$ cat src/rtl/hazard_stall_unit.sv
// ---------------------------------------------------------------------------
// hazard_stall_unit
//
// Hazard controller for the five-stage ARM PPU pipeline (IF, ID, EX, MEM, WB).
// A private shadow pipeline of three slots (EX, MEM, WB) records, for every
// instruction in flight, whether it writes the register file, which register
// it writes and whether it is a load. From those slots and the instruction
// currently in ID the unit derives:
//   - load-use stalls (freeze PC and IF/ID, inject a NOP through CU_mux),
//   - the IF/ID flush for taken branches,
//   - operand forwarding selects for the ID/EX PA/PB/PD muxes,
//   - saturating stall / flush event counters.
//
// Ports
//   Clk            pipeline clock, rising edge
//   Clr            asynchronous active-low reset
//   ID_Rn/Rm/Rd    source registers of the instruction in ID
//   ID_use_*       source is actually read
//   ID_Rd_dest     destination register of the instruction in ID
//   ID_RF_enable   instruction in ID writes the register file
//   ID_load_instr  instruction in ID is LDR/LDRB
//   ID_B_taken     taken B/BL in ID this cycle
//   PC_LE          PC load enable
//   IF_ID_LE       IF/ID load enable
//   CU_MUX_E       1 = CU_mux selects the all-zero NOP bundle
//   IF_ID_flush    clear IF/ID on the next edge
//   FWD_A/B/D      00 reg file, 01 EX, 10 MEM, 11 WB
//   stall_cnt      saturating count of stall cycles
//   flush_cnt      saturating count of flush cycles
// ---------------------------------------------------------------------------
module hazard_stall_unit #(
    parameter int unsigned CNT_W      = 8,
    parameter logic [3:0]  NO_FWD_REG = 4'd15
) (
    input  logic             Clk,
    input  logic             Clr,
    input  logic [3:0]       ID_Rn,
    input  logic [3:0]       ID_Rm,
    input  logic [3:0]       ID_Rd,
    input  logic             ID_use_Rn,
    input  logic             ID_use_Rm,
    input  logic             ID_use_Rd,
    input  logic [3:0]       ID_Rd_dest,
    input  logic             ID_RF_enable,
    input  logic             ID_load_instr,
    input  logic             ID_B_taken,
    output logic             PC_LE,
    output logic             IF_ID_LE,
    output logic             CU_MUX_E,
    output logic             IF_ID_flush,
    output logic [1:0]       FWD_A,
    output logic [1:0]       FWD_B,
    output logic [1:0]       FWD_D,
    output logic [CNT_W-1:0] stall_cnt,
    output logic [CNT_W-1:0] flush_cnt
);

    typedef struct packed {
        logic       wr;
        logic [3:0] rd;
        logic       ld;
    } slot_t;

    localparam slot_t            BUBBLE  = '0;
    localparam logic [CNT_W-1:0] CNT_MAX = '1;
    localparam logic [CNT_W-1:0] CNT_ONE = {{(CNT_W-1){1'b0}}, 1'b1};

    localparam logic [1:0] SEL_RF  = 2'b00;
    localparam logic [1:0] SEL_EX  = 2'b01;
    localparam logic [1:0] SEL_MEM = 2'b10;
    localparam logic [1:0] SEL_WB  = 2'b11;

    slot_t ex_slot, mem_slot, wb_slot;
    slot_t id_slot;
    logic  ex_hit;
    logic  stall;

    // A slot supplies a source when that source is read, the slot writes the
    // register file and targets the same register. R15 reads come from the
    // PC path and are never forwarded.
    function automatic logic src_match(input slot_t slot, input logic used,
                                       input logic [3:0] src);
        return used && slot.wr && (slot.rd == src) && (src != NO_FWD_REG);
    endfunction

    // Youngest producer wins. A load still in EX has no data yet, so it is
    // skipped here; that case is a stall and the select is a don't-care.
    function automatic logic [1:0] fwd_sel(input logic used, input logic [3:0] src,
                                           input slot_t ex, input slot_t mem,
                                           input slot_t wb);
        if (src_match(ex, used, src) && !ex.ld)
            return SEL_EX;
        else if (src_match(mem, used, src))
            return SEL_MEM;
        else if (src_match(wb, used, src))
            return SEL_WB;
        else
            return SEL_RF;
    endfunction

    assign id_slot = '{wr: ID_RF_enable, rd: ID_Rd_dest, ld: ID_load_instr};

    // NOTE: every signal assigned in an always_comb gets a value on every path
    // (here by assigning it unconditionally), otherwise a latch is inferred.
    always_comb begin
        ex_hit = src_match(ex_slot, ID_use_Rn, ID_Rn)
               | src_match(ex_slot, ID_use_Rm, ID_Rm)
               | src_match(ex_slot, ID_use_Rd, ID_Rd);
        stall  = ex_hit & ex_slot.ld;
    end

    always_comb begin
        PC_LE       = ~stall;
        IF_ID_LE    = ~stall;
        // NOP select is also held while in reset so nothing leaks into EX.
        CU_MUX_E    = stall | ~Clr;
        // A branch blocked by a stall re-presents next cycle and flushes then.
        IF_ID_flush = ID_B_taken & ~stall & Clr;
        FWD_A       = fwd_sel(ID_use_Rn, ID_Rn, ex_slot, mem_slot, wb_slot);
        FWD_B       = fwd_sel(ID_use_Rm, ID_Rm, ex_slot, mem_slot, wb_slot);
        FWD_D       = fwd_sel(ID_use_Rd, ID_Rd, ex_slot, mem_slot, wb_slot);
    end

    // Shadow slot pipeline. A stalled ID instruction is replaced by a bubble
    // in EX, mirroring the NOP that CU_mux injects into the real pipeline.
    // NOTE: sequential state uses non-blocking assignments so every slot
    // samples its predecessor's pre-edge value, giving a true shift register.
    always_ff @(posedge Clk or negedge Clr) begin
        if (!Clr) begin
            ex_slot  <= BUBBLE;
            mem_slot <= BUBBLE;
            wb_slot  <= BUBBLE;
        end else begin
            wb_slot  <= mem_slot;
            mem_slot <= ex_slot;
            ex_slot  <= stall ? BUBBLE : id_slot;
        end
    end

    // Saturating event counters.
    always_ff @(posedge Clk or negedge Clr) begin
        if (!Clr) begin
            stall_cnt <= '0;
            flush_cnt <= '0;
        end else begin
            if (stall && (stall_cnt != CNT_MAX))
                stall_cnt <= stall_cnt + CNT_ONE;
            if (IF_ID_flush && (flush_cnt != CNT_MAX))
                flush_cnt <= flush_cnt + CNT_ONE;
        end
    end

endmodule

$ cat config.mk
export PLATFORM = ihp-sg13g2
export DESIGN_NAME = hazard_stall_unit
export DESIGN_NICKNAME = d
export VERILOG_FILES = /design/src/rtl/hazard_stall_unit.sv
export SDC_FILE = /design/constraint.sdc
export NUM_CORES = 1
export LEC_CHECK = 0
export ABC_AREA = 0
export BUFFER_PORTS_ARGS = -buffer_cell sg13g2_buf_2
export CELL_PAD_IN_SITES_DETAIL_PLACEMENT = 1
export CELL_PAD_IN_SITES_GLOBAL_PLACEMENT = 2
export CORE_UTILIZATION = 33
export CTS_BUF_LIST = sg13g2_buf_8
export DETAILED_ROUTE_END_ITERATION = 16
export PLACE_DENSITY = 0.78
export SETUP_SLACK_MARGIN = 0.1
export SYNTH_ARGS = -nofsm -noshare
export SYNTH_HDL_FRONTEND = slang
export SYNTH_SLANG_ARGS = --single-unit
$ cat constraint.sdc
create_clock -name Clk -period 1.2 [get_ports Clk]
set_clock_uncertainty 0.15 [all_clocks]
set_input_delay 0.18 -clock Clk [delete_from_list [all_inputs] [get_ports Clk]]
set_output_delay 0.18 -clock Clk [all_outputs]
set_load 0.02 [all_outputs]
Word level (Yosys, flattened, before mapping):

Index checks and enable logic that the tools add are counted.

* flip-flop bits (word level): 32
* latch bits: 0
* bits in writable memories: 0
* ROM bits: 0
* input port bits: 24
* output and inout bits: 26
* logic and storage cells: 76
* memories: 0

* add/sub/neg operators: 2
* multipliers: 0
* divide/modulo/power cells: 0
* $lt $le $gt $ge: 0
* eq/ne operators: 14
* shifts and indexed selects: 0
* muxes and demuxes: 10
* bitwise logic cells: 8
* reduce and logical (&&, ||, !) cells: 33

Operator list (count)
* 4-bit == test: 9
* 1-bit logical AND: 32
* 2-bit 2-to-1 mux: 9
* 8-bit by 1-bit adder with 8-bit output, second input constant: 2
* 8-bit != test, second input constant: 2
* 4-bit != test, second input constant: 3
* 6-bit 2-to-1 mux: 1
* 1-bit bitwise AND: 3
* 1-bit OR: 3
* 1-bit NOT: 2
* 1-bit logical NOT: 1

Depth between registers and ports, before layout:

Gate-level depths: netlist (run 1).

* depth in word-level cells: 10
* depth in mapped cells: 8
* gate-level depth less buffers: 7

Least setup slack after synthesis (run 1):

Ideal clock, no wire load.

* kind: register to register
* from: register ex_slot[1] (netlist name)
* to: register stall_cnt[3]
* setup time: 125 ps
* data arrival time: 1013 ps
* required time: 925 ps
* setup slack: -88 ps
* cell stages (with the launch flop): 8
* path buffers: 1
* clock period less this slack: 1288 ps
* cells stage by stage: dfrbpq_1 xnor2_1 and4_1 a22oi_1 a21oi_2 buf_8 nand4_1 xnor2_1

* longest elaborated chain between the ends: 7
* elaborated cells on any way between the ends: 13
* classes of those cells: eq/ne (3); bitwise (3); reduce/logical (7)

RTL lines
* from (decl): line 73 `slot_t ex_slot, mem_slot, wb_slot;`
* from (signal assigned): line 136 `ex_slot <= stall ? BUBBLE : id_slot;`
* 4-bit == test: line 83 `return used && slot.wr && (slot.rd == src) && (src != NO_FWD_REG);`
* 1-bit logical AND (2 in a row): line 83
* 1-bit OR: line 107 `| src_match(ex_slot, ID_use_Rm, ID_Rm)`
* 1-bit OR (*): line 108 `| src_match(ex_slot, ID_use_Rd, ID_Rd);`
* 1-bit bitwise AND (*): line 109 `stall = ex_hit & ex_slot.ld;`
* 1-bit logical AND (*): line 146 `if (stall && (stall_cnt != CNT_MAX))`
* to (signal assigned): line 147 `stall_cnt <= stall_cnt + CNT_ONE;`
* to (decl): line 54 `output logic [CNT_W-1:0] stall_cnt,`

Every way passes the cells marked *; elsewhere a longest branch is shown, timed or not.
A chain may end at the register's enable or synchronous reset.

Worst setup path in the final report (run 1):

* from: register ex_slot[1] (netlist name)
* to: output IF_ID_flush

* longest elaborated chain between the ends: 9
* elaborated cells on any way between the ends: 15
* classes of those cells: eq/ne (3); bitwise (6); reduce/logical (6)

RTL lines
* 4-bit == test: line 83
* 1-bit logical AND (2 in a row): line 83
* 1-bit OR: line 107
* 1-bit OR (*): line 108
* 1-bit bitwise AND (*): line 109
* 1-bit NOT (*): line 118 `IF_ID_flush = ID_B_taken & ~stall & Clr;`
* 1-bit bitwise AND (*) (2 in a row): line 118
* to (decl): line 50 `output logic IF_ID_flush,`

Marks and branches as above.

==> reports/results.tsv, run 1 <==
metric	value	unit
H-tree depth	3	
Tightest Pin Transition	0.2112	ns
Detailed Route WL	7075	um
synthesis-to-finish area growth	38.69	%
layout cell share with drive strength beyond 1	0.3169	
Clock Pin Slew Worst Setup and Hold Paths	0.02	ns
Synth Register Bits	32	
post-synthesis cell area	3208	um2
post-route ant nets	0	
status	finished, violations left	
CP Capture Type	primary output	
CTS tree	done	
worst skew pair latency	0.16	ns
antenna violations before repair	0	
final hold vios	0	
DRC Markers	0	
number of max-cap violations	0	
gr usage total	0.05801	
Port Buffer Count	49	
Metal4 Track Usage GR	0	
clk buf depth	2	
Clock Root Buffer	buf_8	
fin cells	284	
GP Congestion	0.5323	
cts hold-fix bufs	0	
Placement Rows	25	
RSZ-0062 raised after global routing	true	
type of the worst min-delay path	in -> reg	
min-delay src	ID_Rd_dest[2]	
Final setup viols	32	
pre-CTS setup slack	-0.2713	ns
Unique masters post-synth	25	
Core Area	9253	um2
Mapped Avg Cell Area	18.76	um2
nets	303	
Req. time, crit path	0.87	ns
routed len/inst	24.91	um
Power Dens Cells	715.8	nW/um2
relative slew slack	0.9158	
Ys Warns	1	
global route hottest layer	Metal2	
diodes inserted	0	
Starting DRT DRC Count	75	
hold_ws	0.02273	ns
critical path class	reg -> out	
Die Wd	133.6	um
final worst slack	-0.2943	ns
failing checks	negative setup slack	
min Tclk post-route	1.494	ns
Worst Setup SP	ex_slot[1]$_DFF_PN0_	
first-pass GRT wire length	11320	um
I/O pin total	50	
DIE AREA	17850	um2
via density per instance	5.447	
Initial Util	0.3467	
CTS sink count	32	
grt ovf	0	
vias in the first global route	1750	
peak supply drop	0.01711	V
share of the yosys chip area belonging to registers	0.4887	
Syn Nets	195	
reg2reg start	ex_slot[3]$_DFF_PN0_	
Metal2 usage	0.1429	
crit path launch type	flop	
max-fanout violation count	0	
CTS Buf Count	9	
Post-DP HPWL	5582	um
largest net degree at the start of global routing	9	
Final Max Tran Viols	0	
grt Metal3 use	0.09463	
post-synthesis cell count	171	
vias	1547	
CP Data Arrival Time	1.16	ns
final worst path period share	1.245	
num tapcells	0	
fmax	669.2	MHz
Pre-antenna DRT Iters	6	
crit-path max FO	4	
Die Height	133.6	um
Leak	301.2	nW
dpl cells	258	
[power breakdown]
part | switching (mW) | internal [mW]
logic | 0.298 | 0.272
registers | 0.0891 | 1.65
clock network | 0.308 | 0.567
total | 0.695 | 2.49
[logic make-up (layout without fill, tap and decap cells)]
| logic type | after synthesis | after routing | share of synthesized area |
|---|---|---|---|
| AND/OR/NAND/NOR | 76 | 76 | 0.2381 |
| XOR/XNOR | 45 | 45 | 0.2036 |
| flip-flops | 32 | 32 | 0.4887 |
| AO/OA/AOI/OAI | 10 | 10 | 0.03393 |
| buffers and inverters | 6 | 119 | 0.02432 |
| multiplexers | 2 | 2 | 0.01131 |
[flip-flops by register name, summed over array words and instances (netlist names)]
name / flops
stall_cnt: 8
flush_cnt: 8
mem_slot: 5
wb_slot: 5
ex_slot: 6
[synthesized netlist by cell type]
master,number,area (um2)
a21o_1,3,38.10
a21oi_1,5,45.36
a21oi_2,1,14.52
a22oi_1,1,10.85
and2_1,17,154.2
and3_1,2,25.40
and4_1,5,72.58
buf_1,2,14.52
buf_8,2,47.17
dfrbpq_1,32,1568
inv_1,1,5.443
inv_4,1,10.89
mux2_1,2,36.29
nand2_1,6,43.55
nand2b_1,8,72.58
nand3_1,4,36.29
nand4_1,17,185.1
nor2_1,2,14.52
nor2_2,1,10.89
nor2b_1,3,27.22
nor3_1,7,63.50
nor3_2,3,48.99
or2_1,1,9.072
xnor2_1,17,246.8
xor2_1,28,406.4
[through the flow]
stage | power [mW] | TNS (ns) | utilization | instance area, um2
3_5_place_dp | 2.297 | -6.395 | 0.4257 | 3939
6_report | 3.185 | -6.169 | 0.4808 | 4449
2_1_floorplan | 2.030 | -0.2605 | - | 3284
3_3_place_gp | 2.287 | -6.097 | 0.4257 | 3939
4_1_cts | 3.202 | -5.772 | 0.4724 | 4371
5_1_grt | 3.329 | -9.092 | 0.4808 | 4449
[what timing repair did]
item,CTS,global route
gates resized for setup,16,6
setup buffers,7,3
pin swaps,11,11
endpoints found under the hold margin,0,0
endpoints found under the setup margin,32,32
[critical path, cell delays in order (launching register included)]
cell and delay (ns):
dfrbpq_2 0.22, xnor2_1 0.10, and4_1 0.18, a22oi_1 0.10, a21oi_2 0.13, buf_4 0.13, nor2_1 0.04, buf_2 0.09
[final timing paths]
path | to | slack (ns) | cells after the start
max | IF_ID_flush | -0.29 | 7
min | ex_slot[3]$_DFF_PN0_ | 0.02 | 2
max reg2reg | flush_cnt[5]$_DFFE_PN0P_ | -0.26 | 10
min reg2reg | wb_slot[4]$_DFF_PN0_ | 0.09 | 0
max in group asynchronous | flush_cnt[1]$_DFFE_PN0P_ | 0.37 | 3
min in group asynchronous | flush_cnt[4]$_DFFE_PN0P_ | 0.09 | 1
[layer usage]
layer | vias to the layer above | wire (um) | share of wire
Metal1 | 841 | - | -
Metal2 | 677 | 3734 | 0.53
Metal3 | 29 | 3233 | 0.46
Metal4 | 0 | 107 | 0.015
Metal5 | - | 0 | 0
[area by class of cell]
class                      instances  area (um2)
timing repair buffer             101       978.0
fill                             645        4805
sequential                        32        1586
inverter                           2       16.33
clock buffer                       9       212.3
multi-input combinational        133        1618
clock inverter                     7       38.10
[layout by cell type, fill, tap and decap left out]
cell	instances
a22oi_1	1
nor2_1	1
inv_1	8
xnor2_1	17
buf_4	1
dfrbpq_2	10
xor2_1	28
nor2_2	2
nand2_2	1
and3_1	2
and4_1	5
nand4_1	17
mux2_1	2
inv_4	1
nor3_1	1
dfrbpq_1	22
buf_2	47
nor3_2	9
buf_16	1
and2_1	17
nor2b_1	3
a21oi_2	2
nand2_1	5
nand2b_1	8
a21o_1	3
or2_1	1
buf_1	45
nand3_1	4
buf_8	16
a21oi_1	4
(Power assumes the default switching activity.)
==> inputs of run 2 (changes only) <==
CORE_MARGIN = 17   (was unset)
==> reports/results.tsv, run 2 (synthesis gave the netlist of run 1 again) <==
metric	value	unit	change
CTS tree	done		unchanged
status	finished, violations left		unchanged
Placement Rows	25		unchanged
peak supply drop	0.007870	V	was 0.01711 V
Metal4 Track Usage GR	0		unchanged
most used cell, CP	buf_2		
max-fanout violation count	0		unchanged
synthesis-to-finish area growth	38.91	%	was 38.69%
most frequent cells in the layout	buf_2, buf_1, xor2_1		unchanged
min Tclk post-route	1.530	ns	was 1.494 ns
Core Area	9253	um2	unchanged
Power, Total	3.197	mW	was 3.185 mW
CP cell instances	buf_2 -> xor2_1 -> nor3_2 -> a22oi_1 -> a21oi_2 -> inv_4 -> buf_2 -> buf_2 -> nand4_1 -> xnor2_1		was xnor2_1 -> and4_1 -> a22oi_1 -> a21oi_2 -> buf_4 -> nor2_1 -> buf_2
cts hold-fix bufs	0		unchanged
Fin Setup TNS	-7.981	ns	was -6.169 ns
RSZ-0062 raised after global routing	true		unchanged
Power Dens Cells	717.4	nW/um2	was 715.8 nW/um2
final hold vios	0		unchanged
Clock Root Buffer	buf_8		unchanged
Metal2 usage	0.1442		was 0.1429
clk buf depth	2		unchanged
design area	4456	um2	was 4449 um2
fin cells	283		was 284
Crit path max-delay family	buffers and inverters		was compound AO/OA/AOI/OAI gates
R2R setup slack	-0.33	ns	was -0.26 ns
final worst slack	-0.3303	ns	was -0.2943 ns
nets	302		was 303
type of the worst min-delay path	in -> reg		unchanged
grt ovf	0		unchanged
largest net degree at the start of global routing	9		unchanged
CP Data Arrival Time	1.42	ns	was 1.16 ns
Leak	303.9	nW	was 301.2 nW
Post-DP HPWL	5632	um	was 5582 um
Initial Util	0.3467		unchanged
H-tree depth	3		unchanged
fin util	0.4816		was 0.4808
Regs by FF count	flush_cnt x8, stall_cnt x8, ex_slot x6		unchanged
Detailed Route WL	7060	um	was 7075 um
worst skew pair latency	0.17	ns	was 0.16 ns
hold_ws	0.01940	ns	was 0.02273 ns
pre-CTS setup slack	-0.2811	ns	was -0.2713 ns
Critical Path Max Stage Delay	0.21	ns	was 0.22 ns
via density per instance	5.364		was 5.447
Final Max Tran Viols	0		unchanged
gr usage total	0.05867		was 0.05801
dpl cells	256		was 258
critical path class	reg -> reg		was reg -> out
post-route ant nets	0		unchanged
Tightest Pin Transition	0.2185	ns	was 0.2112 ns
Req. time, crit path	1.09	ns	was 0.87 ns
CP bufs+invs	4		was 2
Starting DRT DRC Count	81		was 75
Final setup viols	32		unchanged
crit-path max FO	4		unchanged
GP Congestion	0.5217		was 0.5323
global route hottest layer	Metal2		unchanged
Die Wd	132.6	um	was 133.6 um
Slowest cell on crit path	dfrbpq_2		unchanged
vias	1518		was 1547
most common cell after layout, fill and taps aside	buf_2		unchanged
CTS sink count	32		unchanged
Die Height	132.6	um	was 133.6 um
Pre-antenna DRT Iters	4		was 6
relative slew slack	0.9129		was 0.9158
grt Metal3 use	0.09608		was 0.09463
crit path launch type	flop		unchanged
Port Buffer Count	49		unchanged
diodes inserted	0		unchanged
antenna violations before repair	0		unchanged
I/O pin total	50		unchanged
final worst path period share	1.275		was 1.245
Fill cells	637		was 645
layout cell share with drive strength beyond 1	0.3498		was 0.3169
DRC Markers	0		unchanged
fmax	653.5	MHz	was 669.2 MHz
routed len/inst	24.95	um	was 24.91 um
CP Capture Type	flop		was primary output
CTS Buf Count	9		unchanged
number of max-cap violations	0		unchanged
DIE AREA	17580	um2	was 17850 um2
first-pass GRT wire length	11420	um	was 11320 um
Clock Pin Slew Worst Setup and Hold Paths	0.03	ns	was 0.02 ns
Cell Area, Placed	3935	um2	was 3939 um2
vias in the first global route	1745		was 1750
failing checks	negative setup slack		unchanged
num tapcells	0		unchanged
-- run 2: worst paths after layout --
kind | start | depth (start not counted) | end
setup / recovery | ex_slot[4]$_DFF_PN0_ | 10 | flush_cnt[1]$_DFFE_PN0P_
hold / removal | ID_Rd_dest[3] | 2 | ex_slot[4]$_DFF_PN0_
setup reg to reg | ex_slot[4]$_DFF_PN0_ | 10 | flush_cnt[1]$_DFFE_PN0P_
hold reg to reg | ex_slot[1]$_DFF_PN0_ | 0 | mem_slot[1]$_DFF_PN0_
max in group asynchronous | Clr | 3 | wb_slot[3]$_DFF_PN0_
min in group asynchronous | Clr | 1 | flush_cnt[4]$_DFFE_PN0P_
-- run 2: per-layer routing --
layer   wire (um)  up-vias
Metal2       3855      668
Metal5          0        -
Metal4         58        0
Metal1          -      837
Metal3       3146       13
-- run 2: timing repair --
item / in CTS / in global routing
endpoints found under the setup margin: 32 / 32
resized for setup: 21 / 10
cloned: 0 / 0
pin swaps: 16 / 8
hold endpoints to repair: 0 / 0
setup buffers: 8 / 3
-- run 2: report_power, final --
part / total, mW / switching [mW] / internal [mW]
clock: 0.877 / 0.310 / 0.567
sequential: 1.74 / 0.0881 / 1.65
combinational: 0.580 / 0.304 / 0.276
total: 3.20 / 0.702 / 2.49
-- run 2: layout make-up --
cell class	instances	area (um2)	area share
Clock inverter	7	38.10	0.008550
Multi-Input combinational cell	133	1620	0.3636
Inverter	2	16.33	0.003664
Sequential cell	32	1589	0.3567
Timing Repair Buffer	100	979.8	0.2199
Clock buffer	9	212.3	0.04764
==> inputs of run 3 (changes only) <==
BUFFER_PORTS_ARGS = -buffer_cell sg13g2_buf_4   (was -buffer_cell sg13g2_buf_2)
RECOVER_POWER = 100   (was unset)
==> reports/results.tsv, run 3 (synthesis gave the netlist of run 1 again) <==
metric	value	unit	change
status	finished, violations left		unchanged
failing checks	negative setup slack		unchanged
Leak	289.4	nW	was 303.9 nW
Final Max Tran Viols	0		unchanged
via density per instance	5.451		was 5.364
nets	306		was 302
clk buf depth	2		unchanged
first-pass GRT wire length	11460	um	was 11420 um
routed len/inst	25.52	um	was 24.95 um
post-route ant nets	0		unchanged
synthesis-to-finish area growth	46.32	%	was 38.91%
final worst slack	-0.3403	ns	was -0.3303 ns
grt ovf	0		unchanged
most common cell after layout, fill and taps aside	buf_1		was buf_2
vias	1559		was 1518
fin util	0.5073		was 0.4816
worst skew pair latency	0.17	ns	about the same
dpl cells	259		was 256
CP Data Arrival Time	1.21	ns	was 1.42 ns
Detailed Route WL	7298	um	was 7060 um
peak supply drop	0.005803	V	was 0.007870 V
Initial Util	0.3467		unchanged
Die Height	132.6	um	unchanged
Power Dens Cells	679.8	nW/um2	was 717.4 nW/um2
num tapcells	0		unchanged
relative slew slack	0.9035		was 0.9129
critical path class	reg -> out		was reg -> reg
gr usage total	0.05976		was 0.05867
CTS sink count	32		unchanged
crit-path max FO	5		was 4
Regs by FF count	flush_cnt x8, stall_cnt x8, ex_slot x6		unchanged
CP cell instances	buf_1 -> xnor2_1 -> and4_1 -> a22oi_1 -> a21oi_2 -> inv_4 -> buf_16 -> nand2_2 -> buf_8		was buf_2 -> xor2_1 -> nor3_2 -> a22oi_1 -> a21oi_2 -> inv_4 -> buf_2 -> buf_2 -> nand4_1 -> xnor2_1
design area	4694	um2	was 4456 um2
fmax	649.2	MHz	was 653.5 MHz
Clock Root Buffer	buf_8		unchanged
Slowest cell on crit path	dfrbpq_2		unchanged
cts hold-fix bufs	0		unchanged
Pre-antenna DRT Iters	4		unchanged
Clock Pin Slew Worst Setup and Hold Paths	0.03	ns	about the same
max-fanout violation count	0		unchanged
CTS tree	done		unchanged
GP Congestion	0.5120		was 0.5217
fin cells	286		was 283
most frequent cells in the layout	buf_1, xor2_1, buf_4		was buf_2, buf_1, xor2_1
Final setup viols	32		unchanged
CTS Buf Count	9		unchanged
Critical Path Max Stage Delay	0.21	ns	about the same
CP Capture Type	primary output		was flop
final worst path period share	1.284		was 1.275
Core Area	9253	um2	unchanged
type of the worst min-delay path	in -> reg		unchanged
Starting DRT DRC Count	86		was 81
RSZ-0062 raised after global routing	true		unchanged
Port Buffer Count	49		unchanged
crit path launch type	flop		unchanged
Die Wd	132.6	um	unchanged
diodes inserted	0		unchanged
antenna violations before repair	0		unchanged
I/O pin total	50		unchanged
DRC Markers	0		unchanged
H-tree depth	3		unchanged
number of max-cap violations	0		unchanged
vias in the first global route	1795		was 1745
min Tclk post-route	1.540	ns	was 1.530 ns
DIE AREA	17580	um2	unchanged
Fill cells	641		was 637
hold_ws	0.01615	ns	was 0.01940 ns
Post-DP HPWL	5634	um	was 5632 um
layout cell share with drive strength beyond 1	0.2727		was 0.3498
largest net degree at the start of global routing	9		unchanged
final hold vios	0		unchanged
Cell Area, Placed	4209	um2	was 3935 um2
Tightest Pin Transition	0.2421	ns	was 0.2185 ns
Placement Rows	25		unchanged
Req. time, crit path	0.87	ns	was 1.09 ns
run 3: cell count changes in the layout (fill, tap and decap cells not counted), sizes merged:
cell	previous run	this run
buf	109	113
inv	9	8
run 3: final cells by class:
type / instances / area [um2] / share of cell area
multi-input cells: 133 / 1611 / 0.3433
inverters: 2 / 16.33 / 0.003479
repair buffers: 104 / 1236 / 0.2632
clock inverters: 6 / 32.66 / 0.006958
flip-flops and latches: 32 / 1586 / 0.3378
clock buffers: 9 / 212.3 / 0.04523
run 3: layer usage:
| layer | GRT usage | vias up | wire [um] |
|---|---|---|---|
| Metal1 | - | 847 | - |
| Metal2 | 0.1431 | 708 | 3970 |
| Metal3 | 0.1007 | 4 | 3322 |
| Metal4 | 0 | 0 | 5 |
| Metal5 | 0 | - | 0 |
run 3: power by group:
part	internal (mW)	switching, mW	total (mW)
registers	1.65	0.0818	1.73
logic	0.280	0.310	0.591
clock network	0.564	0.304	0.868
run 3: timing repair:
item | in CTS | in global routing
gates resized for setup | 16 | 21
setup endpoints to repair | 32 | 32
setup buffers | 8 | 4
pin swaps | 17 | 9
run 3: final timing paths:
kind                                      start                  endpoint  slack, ns  cells past startpoint
max in group asynchronous                   Clr  stall_cnt[4]$_DFFE_PN0P_       0.30                      3
min in group asynchronous                   Clr     mem_slot[1]$_DFF_PN0_       0.29                      2
max                        ex_slot[1]$_DFF_PN0_                  CU_MUX_E      -0.34                      9
max reg2reg                ex_slot[1]$_DFF_PN0_  stall_cnt[6]$_DFFE_PN0P_      -0.30                     10
min reg2reg                ex_slot[3]$_DFF_PN0_     mem_slot[3]$_DFF_PN0_       0.09                      0
min                               ID_Rd_dest[3]      ex_slot[4]$_DFF_PN0_       0.02                      2
run 3: metrics by stage:
stage                     power (mW)  TNS (ns)  worst slack, ns
after floorplan                2.030   -0.2605         -0.05978
after global placement         2.373    -6.893          -0.2898
after detailed placement       2.379    -7.957          -0.3311
after CTS                      3.280    -7.865          -0.3497
after global routing           3.331    -10.71          -0.4392
final                          3.191    -7.644          -0.3403
run 3: critical path: cells and delay by family, from the launching register on:
family / cells / cell delay [ns]
buffers and inverters: 4 / 0.30
flip-flops: 1 / 0.21
AND/OR/NAND/NOR: 2 / 0.21
AO/OA/AOI/OAI: 2 / 0.23
XOR/XNOR: 1 / 0.08
